===== config.mk =====
export PLATFORM = asap7
export DESIGN_NAME = mmcm_drp_seq
export DESIGN_NICKNAME = d
export VERILOG_FILES = /design/src/rtl/mmcm_drp_seq.sv
export SDC_FILE = /design/constraint.sdc
export NUM_CORES = 1
export LEC_CHECK = 0
export BUFFER_PORTS_ARGS = -buffer_cell BUFx2_ASAP7_75t_R
export CORE_MARGIN = 2.5
export CORE_UTILIZATION = 30
export CORNER = BC
export CTS_CLUSTER_DIAMETER = 15
export DETAILED_ROUTE_END_ITERATION = 10
export PLACE_DENSITY = 0.53
export SYNTH_ARGS = -nofsm -noshare
export SYNTH_HDL_FRONTEND = slang
export SYNTH_SLANG_ARGS = --single-unit

===== constraint.sdc =====
# times in ps, capacitances in fF
create_clock -name clk -period 270 [get_ports clk]
set_input_delay 27 -clock clk [delete_from_list [all_inputs] [get_ports clk]]
set_output_delay 27 -clock clk [all_outputs]
set_load 5 [all_outputs]

===== src/rtl/mmcm_drp_seq.sv =====
// MMCM/PLL DRP reconfiguration sequencer: holds the primitive in reset, read-modify-writes
// NUM_REGS table entries over DRP, then waits for LOCKED. Optional macro: LOCK_TIMEOUT_EN.
module mmcm_drp_seq #(
    parameter int NUM_REGS     = 23,
    parameter int LOCK_TIMEOUT = 65535,
    parameter int RST_HOLD     = 16
) (
    input  logic        clk,
    input  logic        rst,
    input  logic        start,
    output logic        busy,
    output logic        done,
    output logic        error,
    output logic [4:0]  tbl_idx,
    input  logic [6:0]  tbl_addr,
    input  logic [15:0] tbl_mask,
    input  logic [15:0] tbl_data,
    output logic [6:0]  daddr,
    output logic [15:0] di,
    output logic        den,
    output logic        dwe,
    input  logic [15:0] do_i,
    input  logic        drdy,
    output logic        pll_rst,
    input  logic        pll_locked
);
    typedef enum logic [2:0] {
        IDLE, HOLD, RD, RD_WAIT, WR, WR_WAIT, WAIT_LOCK, ERR
    } state_t;

    localparam logic [31:0] HOLD_INIT = 32'(RST_HOLD - 1);
    localparam logic [4:0]  LAST_IDX  = 5'(NUM_REGS - 1);
`ifdef LOCK_TIMEOUT_EN
    localparam logic [31:0] WDOG_LAST = 32'd31;
    localparam logic [31:0] LOCK_LAST = 32'(LOCK_TIMEOUT - 1);
`endif

    state_t      state_q, state_d;
    logic [31:0] cnt_q, cnt_d;
    logic [15:0] cap_q, cap_d;
    logic [15:0] di_q, di_d;
    logic [6:0]  daddr_q, daddr_d;
    logic [4:0]  idx_q, idx_d;
    logic        den_q, den_d, dwe_q, dwe_d;
    logic        busy_q, busy_d, done_q, done_d, error_q, error_d, prst_q, prst_d;

    // State and registered outputs
    always_ff @(posedge clk) begin
        if (rst) begin
            state_q <= IDLE;
            cnt_q   <= 32'd0;
            cap_q   <= 16'd0;
            di_q    <= 16'd0;
            daddr_q <= 7'd0;
            idx_q   <= 5'd0;
            den_q   <= 1'b0;
            dwe_q   <= 1'b0;
            busy_q  <= 1'b0;
            done_q  <= 1'b0;
            error_q <= 1'b0;
            prst_q  <= 1'b0;
        end else begin
            state_q <= state_d;
            cnt_q   <= cnt_d;
            cap_q   <= cap_d;
            di_q    <= di_d;
            daddr_q <= daddr_d;
            idx_q   <= idx_d;
            den_q   <= den_d;
            dwe_q   <= dwe_d;
            busy_q  <= busy_d;
            done_q  <= done_d;
            error_q <= error_d;
            prst_q  <= prst_d;
        end
    end

    // Next-state decode; start from ERR restarts exactly like start from IDLE
    always_comb begin
        state_d = state_q;
        case (state_q)
            IDLE:    if (start) state_d = HOLD; else state_d = IDLE;
            HOLD:    if (cnt_q == 32'd0) state_d = RD; else state_d = HOLD;
            RD:      state_d = RD_WAIT;
            RD_WAIT: begin
                if (drdy) state_d = WR;
`ifdef LOCK_TIMEOUT_EN
                else if (cnt_q == WDOG_LAST) state_d = ERR;
`endif
                else state_d = RD_WAIT;
            end
            WR:      state_d = WR_WAIT;
            WR_WAIT: begin
                if (drdy) state_d = (idx_q < LAST_IDX) ? RD : WAIT_LOCK;
`ifdef LOCK_TIMEOUT_EN
                else if (cnt_q == WDOG_LAST) state_d = ERR;
`endif
                else state_d = WR_WAIT;
            end
            WAIT_LOCK: begin
                if (pll_locked) state_d = IDLE;
`ifdef LOCK_TIMEOUT_EN
                else if (cnt_q == LOCK_LAST) state_d = ERR;
`endif
                else state_d = WAIT_LOCK;
            end
            ERR:     if (start) state_d = HOLD; else state_d = ERR;
            default: state_d = IDLE;
        endcase
    end

    // Output/datapath next values, derived from the current state and the chosen transition
    always_comb begin
        cnt_d   = cnt_q;
        cap_d   = cap_q;
        di_d    = di_q;
        daddr_d = daddr_q;
        idx_d   = idx_q;
        den_d   = 1'b0;
        dwe_d   = 1'b0;
        busy_d  = busy_q;
        done_d  = 1'b0;
        error_d = 1'b0;
        prst_d  = prst_q;
        case (state_q)
            IDLE, ERR: begin
                if (state_d == HOLD) begin
                    busy_d = 1'b1;
                    prst_d = 1'b1;
                    idx_d  = 5'd0;
                    cnt_d  = HOLD_INIT;
                end else begin
                    busy_d = 1'b0;
                end
            end
            HOLD: begin
                if (cnt_q != 32'd0) cnt_d = cnt_q - 32'd1; else cnt_d = 32'd0;
            end
            RD: begin
                den_d   = 1'b1;
                daddr_d = tbl_addr;
                cnt_d   = 32'd0;
            end
            RD_WAIT: begin
                if (drdy) cap_d = do_i; else cap_d = cap_q;
                cnt_d = cnt_q + 32'd1;
            end
            WR: begin
                den_d   = 1'b1;
                dwe_d   = 1'b1;
                daddr_d = tbl_addr;
                di_d    = (cap_q & tbl_mask) | (tbl_data & ~tbl_mask);
                cnt_d   = 32'd0;
            end
            WR_WAIT: begin
                if (state_d == RD) begin
                    idx_d = idx_q + 5'd1;
                end else if (state_d == WAIT_LOCK) begin
                    prst_d = 1'b0;
                    cnt_d  = 32'd0;
                end else begin
                    cnt_d = cnt_q + 32'd1;
                end
            end
            WAIT_LOCK: begin
                if (state_d == IDLE) begin
                    busy_d = 1'b0;
                    done_d = 1'b1;
                end else begin
                    cnt_d = cnt_q + 32'd1;
                end
            end
            default: begin
                busy_d = 1'b0;
            end
        endcase
        // Entering ERR drops the primitive reset and busy, and flags once
        if (state_d == ERR && state_q != ERR) begin
            error_d = 1'b1;
            busy_d  = 1'b0;
            prst_d  = 1'b0;
        end else begin
            error_d = 1'b0;
        end
    end

    assign busy    = busy_q;
    assign done    = done_q;
    assign error   = error_q;
    assign tbl_idx = idx_q;
    assign daddr   = daddr_q;
    assign di      = di_q;
    assign den     = den_q;
    assign dwe     = dwe_q;
    assign pll_rst = prst_q;
endmodule


==> metrics.cfg, run 1 <==
[routing]
wirelength_mm=2.02
drt-initial-drc-count=229
drt-m2-wl_um=823
antenna_left=0
route.m4.wl_um=157
vias=6385
drc=0
route.m3.wl_um=956
dr.pass1.iters=4
viasPerCell=7.16
wl_per_cell_um=2.26

[die]
io_pins=94
die_area_um2=449
initial_utilization_pct=30.6
die_w_um=21.2
coreArea_um2=257
die_h_um=21.2
row_count=59

[min_path]
whs_path_depth=4
hp-start=tbl_mask[5]
min_to=di[5]
hold_path_class=primary input to flop

[worst_setup_path]
crit_start=cnt_q[1]
r2r_setup_slack_ps=7
path_cells=OR4x1 > OR4x1 > OR4x1 > BUFx3 > OR4x1 > OA21x2 > OR3x1 > AND3x2
cp-start-kind=flop
cp-end-kind=flop
setup.worst_path.class=flop to flop
required_ps=320
worst-r2r-cell-count=8
cp_max_fo=8
cp_common_cell=OR4x1
critPathMaxStageDelay_ps=49
timing.rr.start=cnt_q[1]
slowest_stage=DFFHQNx1
r2r-end=cnt_q[31]
arrival_ps=313

[global_routing]
grt-ovfl-total=0
grt_max_degree=58
grt_pass1_wl_mm=3.14
grt_pass1_vias=6033
grtUsageTotal_pct=5.25

[power]
worst_ir_drop_vdd_uv=5870
switching_share_pct=34.9
leakage_nw=60.8
internal-power_w=0.000995
combPwrFrac_pct=39.9
seq_power_share_pct=36.2
switchingPower_w=0.000533
p_per_area_nw_per_um2=16100
clkPwrFrac_pct=23.9

[yosys]
ys_seq_area_share_pct=31.2
syn_inst=636
synthSimpleGateAreaFrac_pct=23.3
yosysWarnings=1
synth_compound_area_share_pct=32.2
synth_area_um2=78.6
synth_xor_area_share_pct=3.71
synthesis.nets=696
ys_ff_latch=84
synth_comb_area_leader=compound AO/OA/AOI/OAI gates
syn_area_per_cell_um2=0.124
synth.distinct_cells=38
synth_fa_ha_area_share_pct=0

[layout]
final_util_pct=36.8
drive_gt1_share_pct=41.1
nets=829
areaGrowthSynthToFinish_pct=20.4
antenna_cells=0
multi_input_area_um2=46.6
regArea_um2=24.5
fillers=1253

[clock_network]
cts_tree=built
path_clk_slew_ps=22
cts_inserted_buffers=9
cts-root-buf=BUFx4
clockBufferDepth=2
cts-resized-gates=0
cts.sinks=84
clk_latency_ps=51
h-tree-depth=3

[placed_design]
port-buffer-count=92
gp_congestion=0.534
dp_hpwl_mm=1.47

[timing]
rsz0062_at_grt=false
hold_viol_final=0
skew_ps=4.42
setup_viol=0
worst_pin_slew_ps=120
slew_headroom_pct=62.5
max_freq_mhz=3800
period_share_pct=97.6
period_needed_ps=263
hold_slack_ps=5.76
finalMaxSlewViolations=0

[flow_run]
cap_violations=0

[status]
status=completed

[final cells by class]
cell class              count  area share [%]
multi-input cells         422            49.2
flip-flops and latches     84            25.9
repair buffers            176            14.9
well taps                 118            3.64
inverters                  75            3.47
clock buffers              11            1.68
clock inverters             5            1.25
tie cells                   1          0.0462
[critical path, delay by kind of cell, from the launching register on]
family	cells	cell delay, ps
AOI/OAI and AO/OA	1	19
and+or+nand+nor	6	166
DFF	1	49
buffers and inverters	1	26
[cells by family (layout without fill, tap and decap cells)]
family                    after synthesis  in the layout
buffers and inverters                 129            267
AOI/OAI and AO/OA                     204            204
DFF                                    84             84
xor gates and xnor gates               18             18
and+or+nand+nor                       200            200
other                                   1              1
[synth_stat cells, drive strengths merged]
master	instances	area (um2)
DFFHQN	84	24.5
INV	75	3.28
BUF	54	4.24
NAND2	51	4.46
OA211	48	5.60
AND3	31	2.73
AO21	30	2.62
OR3	28	2.45
NOR2	24	2.10
OA21	24	2.45
AND2	22	1.92
AO32	21	2.45
AOI211	20	3.50
OR4	18	1.84
OAI21	17	1.98
AND4	15	1.53
XNOR2	15	2.43
AOI21	12	1.40
AO22	9	1.18
AO221	6	0.875
OR2	5	0.437
AOI221	4	0.816
OA22	3	0.437
OA31	3	0.656
XOR2	3	0.481
AND5	2	0.233
AO211	2	0.467
AO31	2	0.467
AOI22	2	0.292
NOR3	2	0.321
NAND3	1	0.160
OAI22	1	0.146
OR5	1	0.117
TIELO	1	0.0437
[how the worst max path moves through the flow]
| stage | to | slack [ps] | depth (start not counted) |
|---|---|---|---|
| 6_report | cnt_q[31] | 7 | 8 |
| 5_1_grt | cnt_q[31] | 0.4 | 8 |
| 4_1_cts | cnt_q[31] | 8 | 8 |
| 3_5_place_dp | cnt_q[31] | 9 | 8 |
| 3_3_place_gp | cnt_q[31] | 12 | 8 |
| 2_1_floorplan | cnt_q[22] | -2 | 9 |
[registers in the layout (all words and copies together), names as in the netlist]
register / count
done: 1
cnt_q: 32
state_q: 3
cap_q: 16
tbl_idx: 5
dwe: 1
busy: 1
den: 1
pll_rst: 1
daddr: 7
di: 16
[power by group through the flow]
stage,Clock [W],Combinational (W),Sequential [W]
finish,0.000366,0.000609,0.000554
global placement,0,0.000597,0.000572
floorplan,0,0.000482,0.000574
global route,0.000387,0.000634,0.000556
detailed placement,0,0.000601,0.000573
CTS,0.000374,0.000610,0.000554
[metal layers]
layer  track usage [%]  part of all wire, %  vias up
M1                   -                    -     2536
M2                11.8                   41     3460
M3                10.3                   47      319
M4                1.78                  7.8       70
M5                1.51                  3.9        0
M6                   0                    0        0
M7                   0                    0        -
[placed cells by master (no fill, tap or decap), drive strengths merged, types with 3 or more instances in the layout]
cell type	instances
AOI221	4
OR4	18
OA21	24
AO221	6
AO22	9
DFFHQN	84
OR2	5
AO21	30
BUF	187
OA22	3
AND4	15
XNOR2	15
OA211	48
AOI211	20
AOI21	12
AND3	31
AO32	21
OA31	3
OR3	28
INV	77
CKINVDC	3
XOR2	3
NAND2	51
NOR2	24
AND2	22
OAI21	17
[through the flow]
stage / setup TNS, ps / power (W) / area, um2 / setup WS (ps) / cells
final: 0 / 0.00153 / 94.7 / 6.57 / 892
after floorplan: -3.73 / 0.00106 / 78.6 / -2.47 / 636
after global placement: 0 / 0.00117 / 90.2 / 12.1 / 853
after CTS: 0 / 0.00154 / 94.7 / 8.21 / 892
after detailed placement: 0 / 0.00117 / 90.2 / 8.51 / 853
after global routing: 0 / 0.00158 / 94.7 / 0.412 / 892
[what timing repair did]
item,CTS,global route
setup buffers,0,0
hold endpoints to repair,23,0
hold buffers,23,0
Note: power is estimated with default switching activity, not from simulation.
==> run 2, diff against run 1 <==
--- a/config.mk
+++ b/config.mk
@@ -11,6 +11,8 @@
 export CORNER = BC
 export CTS_CLUSTER_DIAMETER = 15
 export DETAILED_ROUTE_END_ITERATION = 10
+export GPL_ROUTABILITY_DRIVEN = 0
+export GPL_TIMING_DRIVEN = 0
 export PLACE_DENSITY = 0.53
 export SYNTH_ARGS = -nofsm -noshare
 export SYNTH_HDL_FRONTEND = slang
==> metrics.cfg, run 2 (same netlist as run 1, synthesis figures left out) <==
[worst_setup_path]
r2r-end=cnt_q[29]  ; was cnt_q[31]
arrival_ps=314  ; was 313 ps
path_cells=BUFx2 > AND4x2 > AND5x1 > AND5x2 > AND3x1 > XNOR2x2 > AO32x1 > AO32x1  ; was OR4x1 > OR4x1 > OR4x1 > BUFx3 > OR4x1 > OA21x2 > OR3x1 > AND3x2
timing.rr.start=cnt_q[20]  ; was cnt_q[1]
required_ps=319  ; was 320 ps
cp-start-kind=flop  ; unchanged
cp_max_fo=9  ; was 8
cp_common_cell=AO32x1  ; was OR4x1
slowest_stage=DFFHQNx1  ; unchanged
cp-end-kind=flop  ; unchanged
worst-r2r-cell-count=8  ; unchanged
critPathBufInv=1  ; unchanged
critPathTopFamily=simple AND/OR/NAND/NOR gates  ; unchanged
r2r_setup_slack_ps=5  ; was 7 ps
setup.worst_path.class=flop to flop  ; unchanged
critPathMaxStageDelay_ps=38  ; was 49 ps

[power]
total_power_w=0.00159  ; was 0.00153 W
p_per_area_nw_per_um2=16800  ; was 16,100 nW/um2
leakage_nw=59.8  ; was 60.8 nW
worst_ir_drop_vdd_uv=5730  ; was 5870 uV

[clock_network]
clockBufferDepth=2  ; unchanged
cts_inserted_buffers=9  ; unchanged
h-tree-depth=3  ; unchanged
path_clk_slew_ps=23  ; was 22 ps
clk_latency_ps=50  ; was 51 ps
cts-root-buf=BUFx4  ; unchanged
cts_tree=built  ; unchanged
cts.sinks=84  ; unchanged

[global_routing]
grt_pass1_vias=5753  ; was 6,033
grt_max_degree=16  ; was 58
use_m3_pct=10.6  ; was 10.3%
use_m4_pct=2.15  ; was 1.78%
grt_util_m2_pct=13.5  ; was 11.8%
busiest_layer=M2  ; unchanged
grt-ovfl-total=0  ; unchanged
grtUsageTotal_pct=5.68  ; was 5.25%
grt_pass1_wl_mm=3.30  ; was 3.14 mm

[routing]
drt-initial-drc-count=145  ; was 229
wirelength_mm=2.18  ; was 2.02 mm
antenna_left=0  ; unchanged
viasPerCell=7.11  ; was 7.16
wl_per_cell_um=2.44  ; was 2.26 um
dr.pass1.iters=4  ; unchanged
drc=0  ; unchanged
vias=6345  ; was 6,385

[timing]
max_freq_mhz=3780  ; was 3800 MHz
period_share_pct=98.0  ; was 97.6%
setup_viol=0  ; unchanged
skew_ps=4.13  ; was 4.42 ps
worst_pin_slew_ps=61.4  ; was 120 ps
slew_headroom_pct=80.8  ; was 62.5%
finalMaxSlewViolations=0  ; unchanged
hold_viol_final=0  ; unchanged
finalWorstSetupSlack_ps=5.39  ; was 6.57 ps
period_needed_ps=265  ; was 263 ps
rsz0062_at_grt=false  ; unchanged

[min_path]
whs_path_depth=4  ; unchanged
min_to=di[1]  ; was di[5]
hp-start=tbl_mask[1]  ; was tbl_mask[5]
hold_path_class=primary input to flop  ; unchanged

[layout]
stdcell_count=892  ; unchanged
top_register=cnt_q  ; unchanged
areaGrowthSynthToFinish_pct=19.9  ; was 20.4%
postLayoutCellArea_um2=94.2  ; was 94.7 um2
layout_common_cells=BUFx2, DFFHQNx1, INVx1, NAND2x1, OA211x2  ; was BUFx2, DFFHQNx1, INVx1, BUFx3, NAND2x1
layout_commonest_cell=BUFx2  ; unchanged
nets=829  ; unchanged
largest_register_ffs=32  ; unchanged
final_util_pct=36.6  ; was 36.8%
antenna_cells=0  ; unchanged
drive_gt1_share_pct=42.6  ; was 41.1%

[placed_design]
dp_hpwl_mm=1.57  ; was 1.47 mm
port-buffer-count=91  ; was 92
dpl_worst_slack_ps=-35.4  ; was 8.51 ps
place_inst=845  ; was 853
place_area_um2=88.7  ; was 90.2 um2

[die]
io_pins=94  ; unchanged
initial_utilization_pct=30.6  ; unchanged
coreArea_um2=257  ; unchanged
die_w_um=21.2  ; unchanged
die_area_um2=449  ; unchanged
die_h_um=21.2  ; unchanged
row_count=59  ; unchanged

[flow_run]
cap_violations=0  ; unchanged

[status]
status=completed  ; unchanged

[run 2: changes by cell type in the layout (fill, tap and decap cells not counted), sizes merged]
cell     before  now
BUF         187  188
INV          77   79
CKINVDC       3    0
[run 2: how the worst max path moves through the flow]
stage	from	to	slack, ps	cells past startpoint
CTS	cnt_q[1]	cnt_q[28]	-7	9
finish	cnt_q[20]	cnt_q[29]	5	8
floorplan	cnt_q[2]	cnt_q[22]	-2	9
global route	cnt_q[4]	cnt_q[28]	0.4	8
detailed placement	state_q[1]	cnt_q[26]	-35	9
global placement	state_q[1]	cnt_q[26]	-36	9
[run 2: area by class of cell]
type / count / area, um2
sequential: 84 / 24.5
inverter: 75 / 3.31
tap: 118 / 3.44
clock inverter: 4 / 0.365
tie: 1 / 0.0437
timing repair buffer: 126 / 9.36
buffer: 50 / 3.89
clock buffer: 12 / 2.23
multi-input combinational: 422 / 47.1
fill: 1271 / 163
[run 2: what timing repair did]
action,in CTS,in global routing
hold endpoints to repair,23,0
hold buffers,23,0
gates resized for setup,13,12
setup buffers,10,2
endpoints found under the setup margin,32,24
pin swaps,8,8
[run 2: layer usage]
metal | vias to the layer above | routed length [um]
M1 | 2535 | -
M3 | 312 | 989
M6 | 2 | 0
M2 | 3417 | 937
M5 | 4 | 76
M7 | - | 1
M4 | 75 | 174
[run 2: worst reg2reg max path: cells and delay by family, from the launching register on]
kind	cells	stage delay, ps
XOR/XNOR	1	26
flip-flops	1	38
AO/OA/AOI/OAI	2	44
buffers and inverters	1	23
AND/OR/NAND/NOR	4	133
[run 2: power by group]
group | switching (W) | internal [W]
Combinational | 0.000312 | 0.000287
Sequential | 0.0000331 | 0.000526
Clock | 0.000191 | 0.000238
Total | 0.000536 | 0.00105
[run 2: metrics by stage]
| step | setup TNS (ps) | hold WS [ps] |
|---|---|---|
| finish | 0 | 5.78 |
| global route | 0 | 3.52 |
| CTS | -25.7 | 3.94 |
| detailed placement | -664 | 40.0 |
| global placement | -675 | 40.1 |
| floorplan | -3.73 | 38.1 |
==> run 3, diff against run 2 <==
--- a/config.mk
+++ b/config.mk
@@ -7,13 +7,14 @@
 export LEC_CHECK = 0
 export BUFFER_PORTS_ARGS = -buffer_cell BUFx2_ASAP7_75t_R
 export CORE_MARGIN = 2.5
-export CORE_UTILIZATION = 30
+export CORE_UTILIZATION = 52
 export CORNER = BC
 export CTS_CLUSTER_DIAMETER = 15
 export DETAILED_ROUTE_END_ITERATION = 10
 export GPL_ROUTABILITY_DRIVEN = 0
 export GPL_TIMING_DRIVEN = 0
-export PLACE_DENSITY = 0.53
+export PLACE_DENSITY = 0.8
 export SYNTH_ARGS = -nofsm -noshare
 export SYNTH_HDL_FRONTEND = slang
 export SYNTH_SLANG_ARGS = --single-unit
+export TNS_END_PERCENT = 30
==> metrics.cfg, run 3 (same netlist as run 1, synthesis figures left out) <==
[routing]
dr.pass1.iters=4  ; unchanged
vias=6692  ; was 6,345
wl_per_cell_um=2.37  ; was 2.44 um
wirelength_mm=2.05  ; was 2.18 mm
antenna_left=0  ; unchanged
drt-initial-drc-count=161  ; was 145
viasPerCell=7.75  ; was 7.11
drc=0  ; unchanged

[worst_setup_path]
path_cells=BUFx2 > AND4x2 > AND3x2 > AND4x2 > AND4x1 > XNOR2x2 > AO221x1 > OA211x2  ; was BUFx2 > AND4x2 > AND5x1 > AND5x2 > AND3x1 > XNOR2x2 > AO32x1 > AO32x1
slowest_stage=DFFHQNx1  ; unchanged
cp-end-kind=flop  ; unchanged
arrival_ps=316  ; was 314 ps
setup.worst_path.class=flop to flop  ; unchanged
cp_common_cell=AND4x2  ; was AO32x1
cp-start-kind=flop  ; unchanged
required_ps=320  ; was 319 ps
critPathMaxStageDelay_ps=38  ; about the same
cp_max_fo=8  ; was 9

[layout]
stdcell_count=864  ; was 892
postLayoutCellArea_um2=93.3  ; was 94.2 um2
layout_common_cells=BUFx2, DFFHQNx1, INVx1, NAND2x1, OA211x2  ; unchanged
final_util_pct=64.3  ; was 36.6%
fillers=741  ; was 1,271
top_register=cnt_q  ; unchanged
areaGrowthSynthToFinish_pct=18.6  ; was 19.9%
largest_register_ffs=32  ; unchanged
layout_commonest_cell=BUFx2  ; unchanged
nets=831  ; was 829
antenna_cells=0  ; unchanged
drive_gt1_share_pct=42.7  ; was 42.6%

[clock_network]
cts.sinks=84  ; unchanged
path_clk_slew_ps=22  ; was 23 ps
cts_tree=built  ; unchanged
cts-root-buf=BUFx4  ; unchanged
clockBufferDepth=2  ; unchanged
cts_inserted_buffers=9  ; unchanged
h-tree-depth=3  ; unchanged
clk_latency_ps=51  ; was 50 ps

[timing]
setup_viol=0  ; unchanged
skew_ps=4.28  ; was 4.13 ps
rsz0062_at_grt=false  ; unchanged
period_share_pct=98.4  ; was 98.0%
slew_headroom_pct=80.8  ; about the same
worst_pin_slew_ps=61.5  ; was 61.4 ps
finalMaxSlewViolations=0  ; unchanged
period_needed_ps=266  ; was 265 ps
hold_viol_final=0  ; unchanged
max_freq_mhz=3770  ; was 3780 MHz
tns_ps=0  ; unchanged

[die]
row_count=44  ; was 59
coreArea_um2=145  ; was 257 um2
die_area_um2=299  ; was 449 um2
io_pins=94  ; unchanged
initial_utilization_pct=54.2  ; was 30.6%
die_w_um=17.3  ; was 21.2 um
die_h_um=17.3  ; was 21.2 um

[global_routing]
grt_pass1_vias=6140  ; was 5,753
grt_pass1_wl_mm=3.14  ; was 3.30 mm
grt-ovfl-total=0  ; unchanged
grtUsageTotal_pct=8.00  ; was 5.68%
grt_max_degree=16  ; unchanged

[placed_design]
dp_hpwl_mm=1.48  ; was 1.57 mm
port-buffer-count=91  ; unchanged
place_area_um2=87.8  ; was 88.7 um2
place_inst=815  ; was 845

[power]
p_per_area_nw_per_um2=16800  ; about the same
worst_ir_drop_vdd_uv=5840  ; was 5730 uV
leakage_nw=59.9  ; was 59.8 nW
total_power_w=0.00157  ; was 0.00159 W

[min_path]
hold_path_class=primary input to flop  ; unchanged

[status]
status=completed  ; unchanged

[flow_run]
cap_violations=0  ; unchanged

run 3: cell count changes in the layout (fill, tap and decap cells not counted), sizes merged:
cell	delta
INV	-1
BUF	+3
run 3: worst paths after layout:
check | start | to | slack (ps) | depth (start not counted)
setup / recovery | cnt_q[10] | cnt_q[22] | 4 | 8
hold / removal | tbl_data[8] | di[8] | 5 | 4
setup reg to reg | cnt_q[10] | cnt_q[22] | 4 | 8
hold reg to reg | di[0] | di[0] | 41 | 1
run 3: where the power goes:
group          switching [W]  internal [W]
Sequential         0.0000331      0.000527
Combinational       0.000312      0.000286
Clock               0.000189      0.000222
Total               0.000534       0.00103
run 3: routing by layer:
layer | wire [um] | up-vias | track usage, % | share of wire, %
M2 | 706 | 3559 | 17.3 | 35
M4 | 243 | 80 | 2.56 | 12
M1 | - | 2540 | - | -
M7 | 0 | - | 0 | 0
M6 | 0 | 0 | 0 | 0
M5 | 98 | 0 | 2.33 | 4.8
M3 | 998 | 513 | 16.4 | 49
run 3: stage by stage:
stage	hold slack [ps]	setup WS (ps)
2_1_floorplan	38.1	-2.47
3_3_place_gp	40.1	-24.8
3_5_place_dp	40.0	-26.1
4_1_cts	5.37	-0.0286
5_1_grt	4.01	0.681
6_report	4.86	4.43
run 3: repair_timing:
| action | in CTS | in global routing |
|---|---|---|
| cloned | 1 | 0 |
| hold buffers | 23 | 0 |
| endpoints found under the hold margin | 23 | 0 |
| gates resized for setup | 10 | 11 |
| setup buffers | 8 | 3 |
| pin swaps | 4 | 6 |
| endpoints found under the setup margin | 30 | 27 |
run 3: cell type report:
cell class	count	area (um2)	area share, %
tie cells	1	0.0437	0.0469
clock buffers	13	2.14	2.30
plain buffers	52	4.16	4.46
repair buffers	126	9.35	10.0
flip-flops and latches	84	24.5	26.3
multi-input cells	422	46.8	50.2
well taps	88	2.57	2.75
inverters	75	3.31	3.55
clock inverters	3	0.350	0.375
run 3: worst max-delay path, delay by kind of cell, from the launching register on:
family                    cells  cell delay (ps)
AOI/OAI and AO/OA             2               46
xor gates and xnor gates      1               26
buffers and inverters         1               23
DFF                           1               38
and+or+nand+nor               4              130
